File: config.mk
export PLATFORM = asap7
export DESIGN_NAME = mmio_led_ctrl
export DESIGN_NICKNAME = d
export VERILOG_FILES = /design/src/rtl/mmio_led_pkg.sv /design/src/rtl/led_tick_gen.sv /design/src/rtl/mmio_led_ctrl.sv
export SDC_FILE = /design/constraint.sdc
export NUM_CORES = 1
export LEC_CHECK = 0
export CORE_MARGIN = 1
export CORE_UTILIZATION = 60
export CORNER = TC
export DETAILED_ROUTE_END_ITERATION = 16
export DONT_BUFFER_PORTS = 1
export GPL_ROUTABILITY_DRIVEN = 0
export GPL_TIMING_DRIVEN = 1
export PLACE_DENSITY = 0.76
export SYNTH_ARGS = -nofsm -noshare
export SYNTH_HDL_FRONTEND = slang
export SYNTH_SLANG_ARGS = --single-unit
File: constraint.sdc
# times in ps, capacitances in fF
create_clock -name clk -period 940 [get_ports clk]
set_clock_uncertainty 20 [all_clocks]
set_input_delay 141 -clock clk [delete_from_list [all_inputs] [get_ports clk]]
set_output_delay 141 -clock clk [all_outputs]
set_load 0.5 [all_outputs]
File: src/rtl/mmio_led_pkg.sv
// Shared definitions for the memory-mapped LED controller: register word
// offsets within the peripheral window and the per-channel mode encodings.
package mmio_led_pkg;

  localparam logic [2:0] OFF_DATA     = 3'd0;
  localparam logic [2:0] OFF_SET      = 3'd1;
  localparam logic [2:0] OFF_CLR      = 3'd2;
  localparam logic [2:0] OFF_MODE     = 3'd3;
  localparam logic [2:0] OFF_PRESCALE = 3'd4;
  localparam logic [2:0] OFF_DUTY     = 3'd5;

  typedef enum logic [1:0] {
    MODE_STATIC = 2'b00,
    MODE_BLINK  = 2'b01,
    MODE_PWM    = 2'b10,
    MODE_OFF    = 2'b11
  } led_mode_e;

  // Word offsets 6 and 7 of the window are unmapped.
  function automatic logic is_mapped_offset(input logic [2:0] off);
    return off <= OFF_DUTY;
  endfunction

endpackage

File: src/rtl/led_tick_gen.sv
// Programmable prescaler: counts 0..period and emits a one-cycle tick on
// the cycle where the count sits at period. A clear (issued when software
// rewrites the period) restarts the count and swallows that cycle's tick.
module led_tick_gen #(
  parameter int DIV_W = 24
) (
  input  logic             clk,
  input  logic             sys_rst_n,
  input  logic [DIV_W-1:0] period,
  input  logic             clear,
  output logic             tick
);

  logic [DIV_W-1:0] count;
  logic             at_top;

  assign at_top = (count == period);
  assign tick   = at_top & ~clear;

  // Free-running count that wraps at the programmed period or on a clear.
  always_ff @(posedge clk or negedge sys_rst_n) begin
    if (!sys_rst_n) begin
      count <= '0;
    end else if (clear || at_top) begin
      count <= '0;
    end else begin
      count <= count + 1'b1;
    end
  end

endmodule

File: src/rtl/mmio_led_ctrl.sv
// Memory-mapped LED/GPIO output peripheral for the core data bus.
// Channels can be static, blinking, PWM-dimmed or forced off; a shared
// prescaler tick paces blink phase and PWM so the LEDs stay visible while
// the core runs at full clock. Register offsets count from BASE_ADDR.
// Build option: define MMIO_LED_READBACK_EN to get the registered read mux;
// without it bus_rdata is tied to zero and only the write path exists.
module mmio_led_ctrl #(
  parameter int                N_LED      = 6,
  parameter logic [31:0]       BASE_ADDR  = 32'h0000_0008,
  parameter bit                ACTIVE_LOW = 1'b1,
  parameter int                DIV_W      = 24,
  parameter logic [DIV_W-1:0]  RESET_DIV  = DIV_W'(13_499_999),
  parameter int                PWM_BITS   = 8
) (
  input  logic             clk,
  input  logic             sys_rst_n,
  input  logic [31:0]      bus_addr,
  input  logic [31:0]      bus_wdata,
  input  logic             bus_we,
  output logic [31:0]      bus_rdata,
  output logic [N_LED-1:0] led
);

  import mmio_led_pkg::*;

  logic [N_LED-1:0]    data_q;
  logic [2*N_LED-1:0]  mode_q;
  logic [DIV_W-1:0]    prescale_q;
  logic [PWM_BITS-1:0] duty_q;
  logic                phase_q;
  logic [PWM_BITS-1:0] pwm_cnt_q;
  logic [N_LED-1:0]    led_q;

  logic [31:0]         rel_addr;
  logic [2:0]          offset;
  logic                hit;
  logic                wr_hit;
  logic                prescale_wr;
  logic                tick;
  logic                pwm_on;
  logic [N_LED-1:0]    lit;
  logic                unused_bits;

  assign rel_addr    = bus_addr - BASE_ADDR;
  assign offset      = rel_addr[4:2];
  assign hit         = (rel_addr[31:5] == '0) && is_mapped_offset(offset);
  assign wr_hit      = bus_we && hit;
  assign prescale_wr = wr_hit && (offset == OFF_PRESCALE);
  assign unused_bits = &{1'b0, rel_addr[1:0], bus_wdata};

  led_tick_gen #(
    .DIV_W (DIV_W)
  ) u_tick_gen (
    .clk       (clk),
    .sys_rst_n (sys_rst_n),
    .period    (prescale_q),
    .clear     (prescale_wr),
    .tick      (tick)
  );

  // Register file: SET/CLR are not storage, they edit DATA in place.
  always_ff @(posedge clk or negedge sys_rst_n) begin
    if (!sys_rst_n) begin
      data_q     <= '0;
      mode_q     <= '0;
      prescale_q <= RESET_DIV;
      duty_q     <= '0;
    end else if (wr_hit) begin
      case (offset)
        OFF_DATA:     data_q     <= bus_wdata[N_LED-1:0];
        OFF_SET:      data_q     <= data_q | bus_wdata[N_LED-1:0];
        OFF_CLR:      data_q     <= data_q & ~bus_wdata[N_LED-1:0];
        OFF_MODE:     mode_q     <= bus_wdata[2*N_LED-1:0];
        OFF_PRESCALE: prescale_q <= bus_wdata[DIV_W-1:0];
        OFF_DUTY:     duty_q     <= bus_wdata[PWM_BITS-1:0];
        default:      ;
      endcase
    end
  end

  // Blink phase and PWM ramp both advance only on prescaler ticks.
  always_ff @(posedge clk or negedge sys_rst_n) begin
    if (!sys_rst_n) begin
      phase_q   <= 1'b0;
      pwm_cnt_q <= '0;
    end else if (tick) begin
      phase_q   <= ~phase_q;
      pwm_cnt_q <= pwm_cnt_q + 1'b1;
    end
  end

  assign pwm_on = (pwm_cnt_q < duty_q);

  // Per-channel lit decision from its 2-bit mode field.
  always_comb begin
    lit = '0;
    for (int i = 0; i < N_LED; i++) begin
      case (led_mode_e'(mode_q[2*i +: 2]))
        MODE_STATIC: lit[i] = data_q[i];
        MODE_BLINK:  lit[i] = data_q[i] & phase_q;
        MODE_PWM:    lit[i] = data_q[i] & pwm_on;
        default:     lit[i] = 1'b0;
      endcase
    end
  end

  // Registered pins, inverted for boards where a low pin lights the LED.
  always_ff @(posedge clk or negedge sys_rst_n) begin
    if (!sys_rst_n) begin
      led_q <= {N_LED{ACTIVE_LOW}};
    end else begin
      led_q <= lit ^ {N_LED{ACTIVE_LOW}};
    end
  end

  assign led = led_q;

`ifdef MMIO_LED_READBACK_EN
  logic [31:0] rd_mux;
  logic [31:0] rdata_q;

  // Read mux; SET and CLR windows mirror DATA, everything else reads zero.
  always_comb begin
    rd_mux = '0;
    if (hit) begin
      case (offset)
        OFF_DATA, OFF_SET, OFF_CLR: rd_mux[N_LED-1:0]    = data_q;
        OFF_MODE:                   rd_mux[2*N_LED-1:0]  = mode_q;
        OFF_PRESCALE:               rd_mux[DIV_W-1:0]    = prescale_q;
        OFF_DUTY:                   rd_mux[PWM_BITS-1:0] = duty_q;
        default:                    rd_mux               = '0;
      endcase
    end
  end

  // Read data registered every cycle regardless of bus_we.
  always_ff @(posedge clk or negedge sys_rst_n) begin
    if (!sys_rst_n) begin
      rdata_q <= '0;
    end else begin
      rdata_q <= rd_mux;
    end
  end

  assign bus_rdata = rdata_q;
`else
  assign bus_rdata = '0;
`endif

endmodule

---- Yosys cells after proc, flatten, opt, wreduce, memory -nomap -nowiden ----
Index checks and enable logic that the tools add are counted.
cells by class
  add/sub/neg operators ................... 3
  magnitude comparators ................... 2
  equality and inequality tests ........... 18
  multiplexer cells ....................... 8
  bitwise logic cells ..................... 19
  reductions and logical operators ........ 17
operator list
  operator               number
  $sub 32x4->32 const B  1
  $logic_not 27->1       1
  $add 24x1->24 const B  1
  $eq 24x24->1           1
  $mux 24                1
  $pmux 1 s3             6
  $pmux 6 s3             1
  $and 1x1->1            13
  $eq 2x1->1 const B     6
  $eq 2x2->1 const B     6
  $logic_not 2->1        6
  $not 6->6              2
  $add 8x1->8 const B    1
  $lt 8x8->1             1
  $reduce_and 2->1       4
  $and 6x6->6            1
  $eq 3x2->1 const B     2
  $eq 3x3->1 const B     2
  $or 6x6->6             1
  $eq 3x1->1 const B     1
  $le 3x3->1 const B     1
  $logic_and 1x1->1      3
  $logic_not 3->1        1
  $reduce_bool 3->1      1
  2 further kinds        3
storage, ports and cells
  bits in registers ....................... 89
  input port bits ......................... 67
  output and inout port bits .............. 38
  word-level logic and storage cells ...... 75

---- Logic depth before layout (Yosys ltp) ----
Gate-level depths: netlist of run 1.
  depth after elaboration ................. 7
  depth in mapped cells ................... 12
  depth with buffers taken out ............ 8

---- Modules after synthesis ----
Synthesis of run 1 repeated with hierarchy kept, for this count alone.
second synthesis, totals
  cell total of the unflattened synthesis .. 513
  area total of the unflattened synthesis .. 73.950 µm²
by module, submodules not included
  module         times used  cells an instance  area an instance (µm²)  seq. area each (µm²)
  mmio_led_ctrl  1           383                52.765                  24.640
  led_tick_gen   1           130                21.185                  9.098

---- Least setup slack after synthesis of run 1 ----
Ideal clock, no wire load.
  path kind ............................... input to register
  from .................................... input bus_addr[14]
  to ...................................... register duty_q[7]
  setup time .............................. 18.8 ps
  arrival time ............................ 479.4 ps
  slack ................................... 421.8 ps
  stages on the path ...................... 11
  path buffers ............................ 3
  cells stage by stage .................... OR3x1 OR5x1 OR5x1 OR4x1 OR2x2 BUFx3 OR3x1 BUFx3 BUFx6f NAND2x1 OA21x2
between the ends
  cells in the longest elaborated chain, start to end .. 5
ends and longest elaborated chain
  item                               line                 RTL
  start: declaration                 mmio_led_ctrl.sv:17  input logic [31:0] bus_addr,
  $sub 32x4->32                      mmio_led_ctrl.sv:44  assign rel_addr = bus_addr - BASE_ADDR;
  $logic_not 27->1                   mmio_led_ctrl.sv:46  assign hit = (rel_addr[31:5] == '0) && is_mapped_offset(offset);
  $logic_and 1x1->1                  mmio_led_ctrl.sv:46
  $logic_and 1x1->1                  mmio_led_ctrl.sv:47  assign wr_hit = bus_we && hit;
  $reduce_and 2->1 (no source line)  n/a
  end signal: assignment             mmio_led_ctrl.sv:75  OFF_DUTY: duty_q <= bus_wdata[PWM_BITS-1:0];
  end: declaration                   mmio_led_ctrl.sv:29  logic [PWM_BITS-1:0] duty_q;
Every way passes these cells.
A chain may end at the register's enable or synchronous reset.

---- Final worst setup path of run 1 ----
  from .................................... input bus_addr[14]
  to ...................................... register u_tick_gen.count[21]
between the ends
  cells in the longest elaborated chain, start to end .. 7
ends and longest elaborated chain
  item                    line                 RTL
  $sub 32x4->32           mmio_led_ctrl.sv:44
  $logic_not 27->1        mmio_led_ctrl.sv:46
  $logic_and 1x1->1       mmio_led_ctrl.sv:46
  $logic_and 1x1->1       mmio_led_ctrl.sv:47
  $logic_and 1x1->1       mmio_led_ctrl.sv:48  assign prescale_wr = wr_hit && (offset == OFF_PRESCALE);
  $logic_or 1x1->1        led_tick_gen.sv:24   end else if (clear || at_top) begin
  $mux 24                 led_tick_gen.sv:24
  end signal: assignment  led_tick_gen.sv:27   count <= count + 1'b1;
  end: declaration        led_tick_gen.sv:14   logic [DIV_W-1:0] count;
Every way passes these cells.

==> flow_metrics.py, run 1 <==
metrics = {
    "sta": {
        "worstMarginPinSlew_ps": 277,
        "drv_slew": 0,
        "finalSetupTns_ps": 0,
        "post-route-min-period_ps": 566,
        "rsz0062_at_grt": "no",
        "max_slew_margin_pct": 13.3,
        "hold_viol": 0,
        "finalCritPeriodShare_pct": 60.2,
        "clock.fmax_mhz": 1770,
        "setup_viol": 0,
        "worst_slack_ps": 374,
    },
    "grt": {
        "track_usage_pct": 9.51,
        "grt-ovfl-total": 0,
        "grt_pass1_vias": 4243,
        "grt_pass1_wl_mm": 2.01,
        "grt_start_max_net_pins": 90,
    },
    "synth": {
        "synth_top_area_cell": "DFFASRHQNx1",
        "synth_compound_area_share_pct": 15.0,
        "ys_seq_area_share_pct": 48.0,
        "synth_area_um2": 70.3,
        "yosys.area_share.simple_pct": 22.0,
        "syn_area_per_cell_um2": 0.149,
        "ys_seq_elements": 89,
        "ys.flop_type": "DFFASRHQNx1",
        "netlist_instances": 471,
        "yosysTopAreaCellShare_pct": 48.0,
        "ys_warn_count": 1,
        "synth_comb_area_leader": "simple AND/OR/NAND/NOR gates",
        "synthAdderAreaFrac_pct": 0.187,
        "ys_async_sr_fraction_pct": 100,
        "synthXorXnorAreaFrac_pct": 7.30,
        "synthTopCellsByArea": "DFFASRHQNx1, NAND2x1, OA21x2",
        "synth.distinct_cells": 32,
    },
    "clocking": {
        "clk_latency_ps": 65,
        "cts-hold-fix-buffers": 0,
        "cts_setup_buffers": 0,
        "clk_pin_slew_ps": 28,
        "cts_buffers": 9,
        "numClockSinks": 89,
        "htreeDepth": 3,
        "ctsResizeCount": 0,
        "clockBufferDepth": 2,
        "cts_tree": "done",
        "root_buffer": "BUFx4",
    },
    "die": {
        "core_um2": 113,
        "die_y_um": 12.8,
        "dieArea_um2": 164,
        "ios": 105,
        "start_util_pct": 62.1,
        "fp-row-count": 39,
        "die_w_um": 12.8,
    },
    "route": {
        "vias_per_cell": 6.94,
        "drt_iter0_markers": 148,
        "wl_m3_um": 620,
        "wl_per_cell_um": 1.96,
        "wirelength_mm": 1.25,
        "wl_m2_um": 404,
        "ant_nets": 0,
        "first_pass_iters": 4,
        "via_count": 4410,
        "wl_m4_um": 163,
        "drc": 0,
    },
    "critical_path": {
        "timing.rr.start": "u_tick_gen.count[1]$_DFF_PN0_",
        "critPathCaptureType": "flop",
        "cp.required_ps": 980,
        "path_class": "in -> reg",
        "cp-startpoint": "bus_addr[14]",
        "start_kind": "primary input",
        "worstPathMaxFanout": 32,
        "critPathArrivalTime_ps": 606,
    },
    "placed_design": {
        "numPortBuffers": 0,
        "hpwl_um": 921,
        "pre_cts_ws_ps": 313,
        "place_area_um2": 74.0,
        "dp.cells": 619,
    },
    "final_layout": {
        "syn_to_final_growth_pct": 7.99,
        "drive_above_1_share_pct": 23.2,
        "multi_input_area_um2": 31.3,
        "fin_cells": 635,
        "fill_cells": 620,
        "diodes": 0,
        "regArea_um2": 33.7,
        "final_nets": 619,
        "final_area_um2": 75.9,
    },
    "power": {
        "p_sw_uw": 44.4,
        "p_leak_nw": 60.4,
        "power.density_mw_per_mm2": 2170,
        "power.total_uw": 165,
        "switching_share_pct": 26.9,
        "ir_worst_vdd_mv": 1.30,
        "power.share.sequential_pct": 52.2,
        "power_frac_comb_pct": 3.5,
        "pwr-share-clk_pct": 44.3,
        "internal_power_uw": 120,
    },
    "outcome": {
        "status": "completed",
    },
    "hold_path": {
        "hold_path.class": "in -> async",
    },
    "job": {
        "cap_violations": 0,
    },
}
critical path, stage by stage:
cell and delay (ps):
OR3x1 37, OR5x1 50, OR5x1 48, OR4x1 48
OR3x1 88, BUFx3 75, AND2x2 66, AND2x2 36
worst paths after layout:
check	slack, ps	end	depth (start not counted)
setup / recovery	374	u_tick_gen.count[21]$_DFF_PN0_	8
hold / removal	29	pwm_cnt_q[6]$_DFFE_PN0P_	0
setup reg to reg	450	u_tick_gen.count[23]$_DFF_PN0_	8
hold reg to reg	50	duty_q[0]$_DFFE_PN0P_	2
max in group asynchronous	724	prescale_q[10]$_DFFE_PN1P_	0
min in group clk	50	duty_q[0]$_DFFE_PN0P_	2
per-stage QoR:
stage                     utilization [%]  hold WS, ps
final                                67.1         28.6
after global routing                 67.1         26.0
after CTS                            67.1         28.1
after detailed placement             65.4         50.6
after global placement               65.4         50.7
after floorplan                         -         47.4
cell usage in the layout (no fill, tap or decap), types with 2 or more instances in the layout:
cell and count:
AO22x1 3, BUFx4 9, NOR2x1 3, NAND2x1 66
NOR3x1 3, OR3x1 23, AO21x1 20, AND2x2 5
OR4x1 19, OR5x1 6, AND3x1 23, BUFx10 3
TIELOx1 32, AO221x1 2, OAI21x1 15, OA21x2 52
XNOR2x2 8, DFFASRHQNx1 89, TIEHIx1 89, XOR2x2 24
OAI22x1 2, INVx1 30, OR2x2 18
Yosys cell counts (2+ instances only):
master / count
AND2x2: 5
AND3x1: 23
AO21x1: 20
AO221x1: 2
AO22x1: 3
BUFx2: 43
BUFx3: 5
BUFx6f: 2
DFFASRHQNx1: 89
INVx1: 30
NAND2x1: 66
NOR2x1: 3
NOR3x1: 3
OA21x2: 52
OAI21x1: 15
OAI22x1: 2
OR2x2: 18
OR3x1: 23
OR4x1: 19
OR5x1: 6
XNOR2x2: 8
XOR2x2: 24
flip-flops by register name, indices dropped and copies added (netlist names):
| register | cells |
|---|---|
| u_tick_gen.count | 24 |
| data_q | 6 |
| duty_q | 8 |
| led | 6 |
| pwm_cnt_q | 8 |
| phase_q | 1 |
| prescale_q | 24 |
| mode_q | 12 |
final cells by class:
class,count,area share (%)
Sequential cell,89,44.5
Multi-Input combinational cell,300,41.2
Tie cell,121,6.98
Tap cell,78,3.00
Clock buffer,12,2.02
Inverter,30,1.73
Clock inverter,4,0.500
Timing Repair Buffer,1,0.115
per-layer routing:
layer	part of all wire (%)	global-route usage [%]	vias to the layer above
M4	13	4.18	71
M6	0	0	0
M2	32	19.6	2418
M1	-	-	1599
M3	50	19.2	322
M5	4.7	4.01	0
M7	0	0	-
cell families (layout without fill, tap and decap cells):
| group | count (synthesis) | in the layout |
|---|---|---|
| other cells | 2 | 121 |
| xor+xnor | 32 | 32 |
| fa+ha+maj | 1 | 1 |
| flops | 89 | 89 |
| compound gates | 99 | 99 |
| simple gates | 168 | 168 |
| buf+inv | 80 | 47 |
power groups by stage:
stage	logic (mW)	clock network, mW	registers (mW)
after CTS	0.00549	0.0732	0.0860
final	0.00579	0.0731	0.0861
after global routing	0.00633	0.0768	0.0859
after floorplan	0.00812	0	0.0890
after detailed placement	0.00548	0	0.0890
after global placement	0.00542	0	0.0890
(Power assumes the default switching activity.)
==> inputs of run 2 (changes only) <==
CORE_UTILIZATION = 57   (was 60)
clock period = 512 ps   (was 940 ps; I/O delays follow)
==> run 2 against run 1 <==
Worst hold slack got worse by 20 ps. Die area increased by 4.4%. Final area increased by 3.8%. Sequential power increased by 84%. Global-route usage about the same. Core utilization decreased by 1.2 points. Cell count increased by 5.5%. First-iteration DRC count increased by 22%. Wire length increased by 3.8%. Setup slack got worse by 320 ps. Non-clock buffer count increased by 33. Critical path type is now reg -> reg.
==> flow_metrics.py, run 2 (same netlist as run 1, synthesis figures left out) <==
metrics = {
    "outcome": {
        "status": "completed",
    },
    "grt": {
        "grt_start_max_net_pins": 90,
        "grt_pass1_vias": 4244,
        "grt_pass1_wl_mm": 2.06,
        "grt-ovfl-total": 0,
        "track_usage_pct": 9.50,
    },
    "die": {
        "ios": 105,
        "die_w_um": 13.1,
        "fp-row-count": 40,
        "die_y_um": 13.1,
        "start_util_pct": 58.8,
        "core_um2": 120,
        "dieArea_um2": 172,
    },
    "critical_path": {
        "crit_buf_inv": 0,
        "critPathCaptureType": "flop",
        "path_cells": "OR5x1 > OR5x1 > OR3x1 > OR4x1 > OR2x2 > OR3x1 > XOR2x2 > AND2x4",
        "rr_worst_depth": 8,
        "r2r-end": "u_tick_gen.count[23]$_DFF_PN0_",
        "crit_family": "simple AND/OR/NAND/NOR gates",
        "worstPathMaxFanout": 5,
        "timing.rr.start": "u_tick_gen.count[2]$_DFF_PN0_",
        "cp-startpoint": "u_tick_gen.count[2]$_DFF_PN0_",
        "cp.required_ps": 540,
        "critPathArrivalTime_ps": 490,
        "start_kind": "flop",
        "cp_slowest_stage_delay_ps": 78,
        "path_class": "reg -> reg",
        "rrSetupSlack_ps": 50,
        "crit_slowest_cell": "DFFASRHQNx1",
    },
    "route": {
        "vias_per_cell": 6.76,
        "wl_m2_um": 427,
        "wl_m3_um": 646,
        "wl_per_cell_um": 1.93,
        "drc": 0,
        "drt_iter0_markers": 180,
        "ant_nets": 0,
        "wirelength_mm": 1.29,
        "first_pass_iters": 3,
        "wl_m4_um": 168,
        "via_count": 4530,
        "top_layer_used": "M5",
    },
    "final_layout": {
        "diodes": 0,
        "drive_above_1_share_pct": 27.5,
        "syn_to_final_growth_pct": 12.1,
        "final_area_um2": 78.7,
        "fin_util_pct": 65.9,
        "top_regs": "prescale_q: 24 flops, u_tick_gen.count: 24 flops, mode_q: 12 flops",
        "final_nets": 652,
        "final_cell_mix": "DFFASRHQNx1, TIEHIx1, NAND2x1",
    },
    "power": {
        "power_frac_comb_pct": 6.2,
        "p_sw_uw": 83.5,
        "power.density_mw_per_mm2": 4040,
        "switching_share_pct": 26.2,
        "power.share.sequential_pct": 49.7,
        "pwr-share-clk_pct": 44.1,
        "p_leak_nw": 64.2,
        "power.total_uw": 318,
        "internal_power_uw": 235,
        "ir_worst_vdd_mv": 2.54,
    },
    "sta": {
        "finalSetupTns_ps": 0,
        "setup_viol": 0,
        "worstMarginPinSlew_ps": 187,
        "post-route-min-period_ps": 462,
        "clock.fmax_mhz": 2160,
        "finalCritPeriodShare_pct": 90.3,
        "hold_viol": 0,
        "max_slew_margin_pct": 41.5,
        "drv_slew": 0,
        "worst_slack_ps": 49.8,
        "rsz0062_at_grt": "no",
    },
    "hold_path": {
        "hold_path.class": "in -> async",
    },
    "job": {
        "cap_violations": 0,
    },
    "clocking": {
        "cts_setup_buffers": 0,
        "htreeDepth": 3,
        "numClockSinks": 89,
        "clk_pin_slew_ps": 26,
        "cts-hold-fix-buffers": 25,
        "clk_latency_ps": 65,
        "root_buffer": "BUFx4",
        "cts_buffers": 9,
        "clockBufferDepth": 2,
        "cts_tree": "done",
    },
    "placed_design": {
        "numPortBuffers": 0,
        "hpwl_um": 928,
        "place_area_um2": 74.7,
        "pre_cts_ws_ps": 40.0,
    },
}
run 2: cell count changes in the layout (fill, tap and decap cells not counted):
cell    change
BUFx3       +6
INVx6       -1
INVx4       -1
BUFx8       +3
BUFx6f      +1
BUFx2      +25
run 2: final cells by class:
class | count | area, um2
clock inverter | 2 | 0.175
tap | 80 | 2.33
clock buffer | 14 | 1.88
tie | 121 | 5.29
multi-input combinational | 300 | 31.3
timing repair buffer | 34 | 2.76
sequential | 89 | 33.7
fill | 631 | 40.8
inverter | 30 | 1.31
run 2: routing by layer:
layer  vias to the layer above  GRT usage (%)
M1                        1665              -
M2                        2482           20.5
M3                         323           19.2
M4                          60           3.84
M5                           0           3.42
M6                           0              0
M7                           -              0
run 2: stage by stage:
step,hold WS (ps),instances
after floorplan,30.1,590
after global placement,38.2,628
after detailed placement,38.0,628
after CTS,7.42,669
after global routing,6.03,670
final,8.48,670
run 2: worst max-delay path by stage:
stage                                          end  slack (ps)  depth (start not counted)
detailed placement          mode_q[10]$_DFFE_PN0P_          40                          9
CTS                 u_tick_gen.count[23]$_DFF_PN0_          50                          8
global placement             mode_q[1]$_DFFE_PN0P_          44                          9
floorplan           u_tick_gen.count[23]$_DFF_PN0_          56                          8
global route        u_tick_gen.count[23]$_DFF_PN0_          42                          8
finish              u_tick_gen.count[23]$_DFF_PN0_          50                          8
run 2: worst register-to-register path: cells and delay by family, from the launching register on:
kind	cells	stage delay [ps]
AND/OR/NAND/NOR	7	311
flip-flops	1	78
XOR/XNOR	1	37
run 2: power groups by stage:
stage | clock, mW | combinational [mW] | sequential [mW]
after detailed placement | 0 | 0.0100 | 0.163
final | 0.140 | 0.0197 | 0.158
after global placement | 0 | 0.00991 | 0.163
after CTS | 0.142 | 0.0192 | 0.158
after floorplan | 0 | 0.0149 | 0.163
after global routing | 0.148 | 0.0214 | 0.158
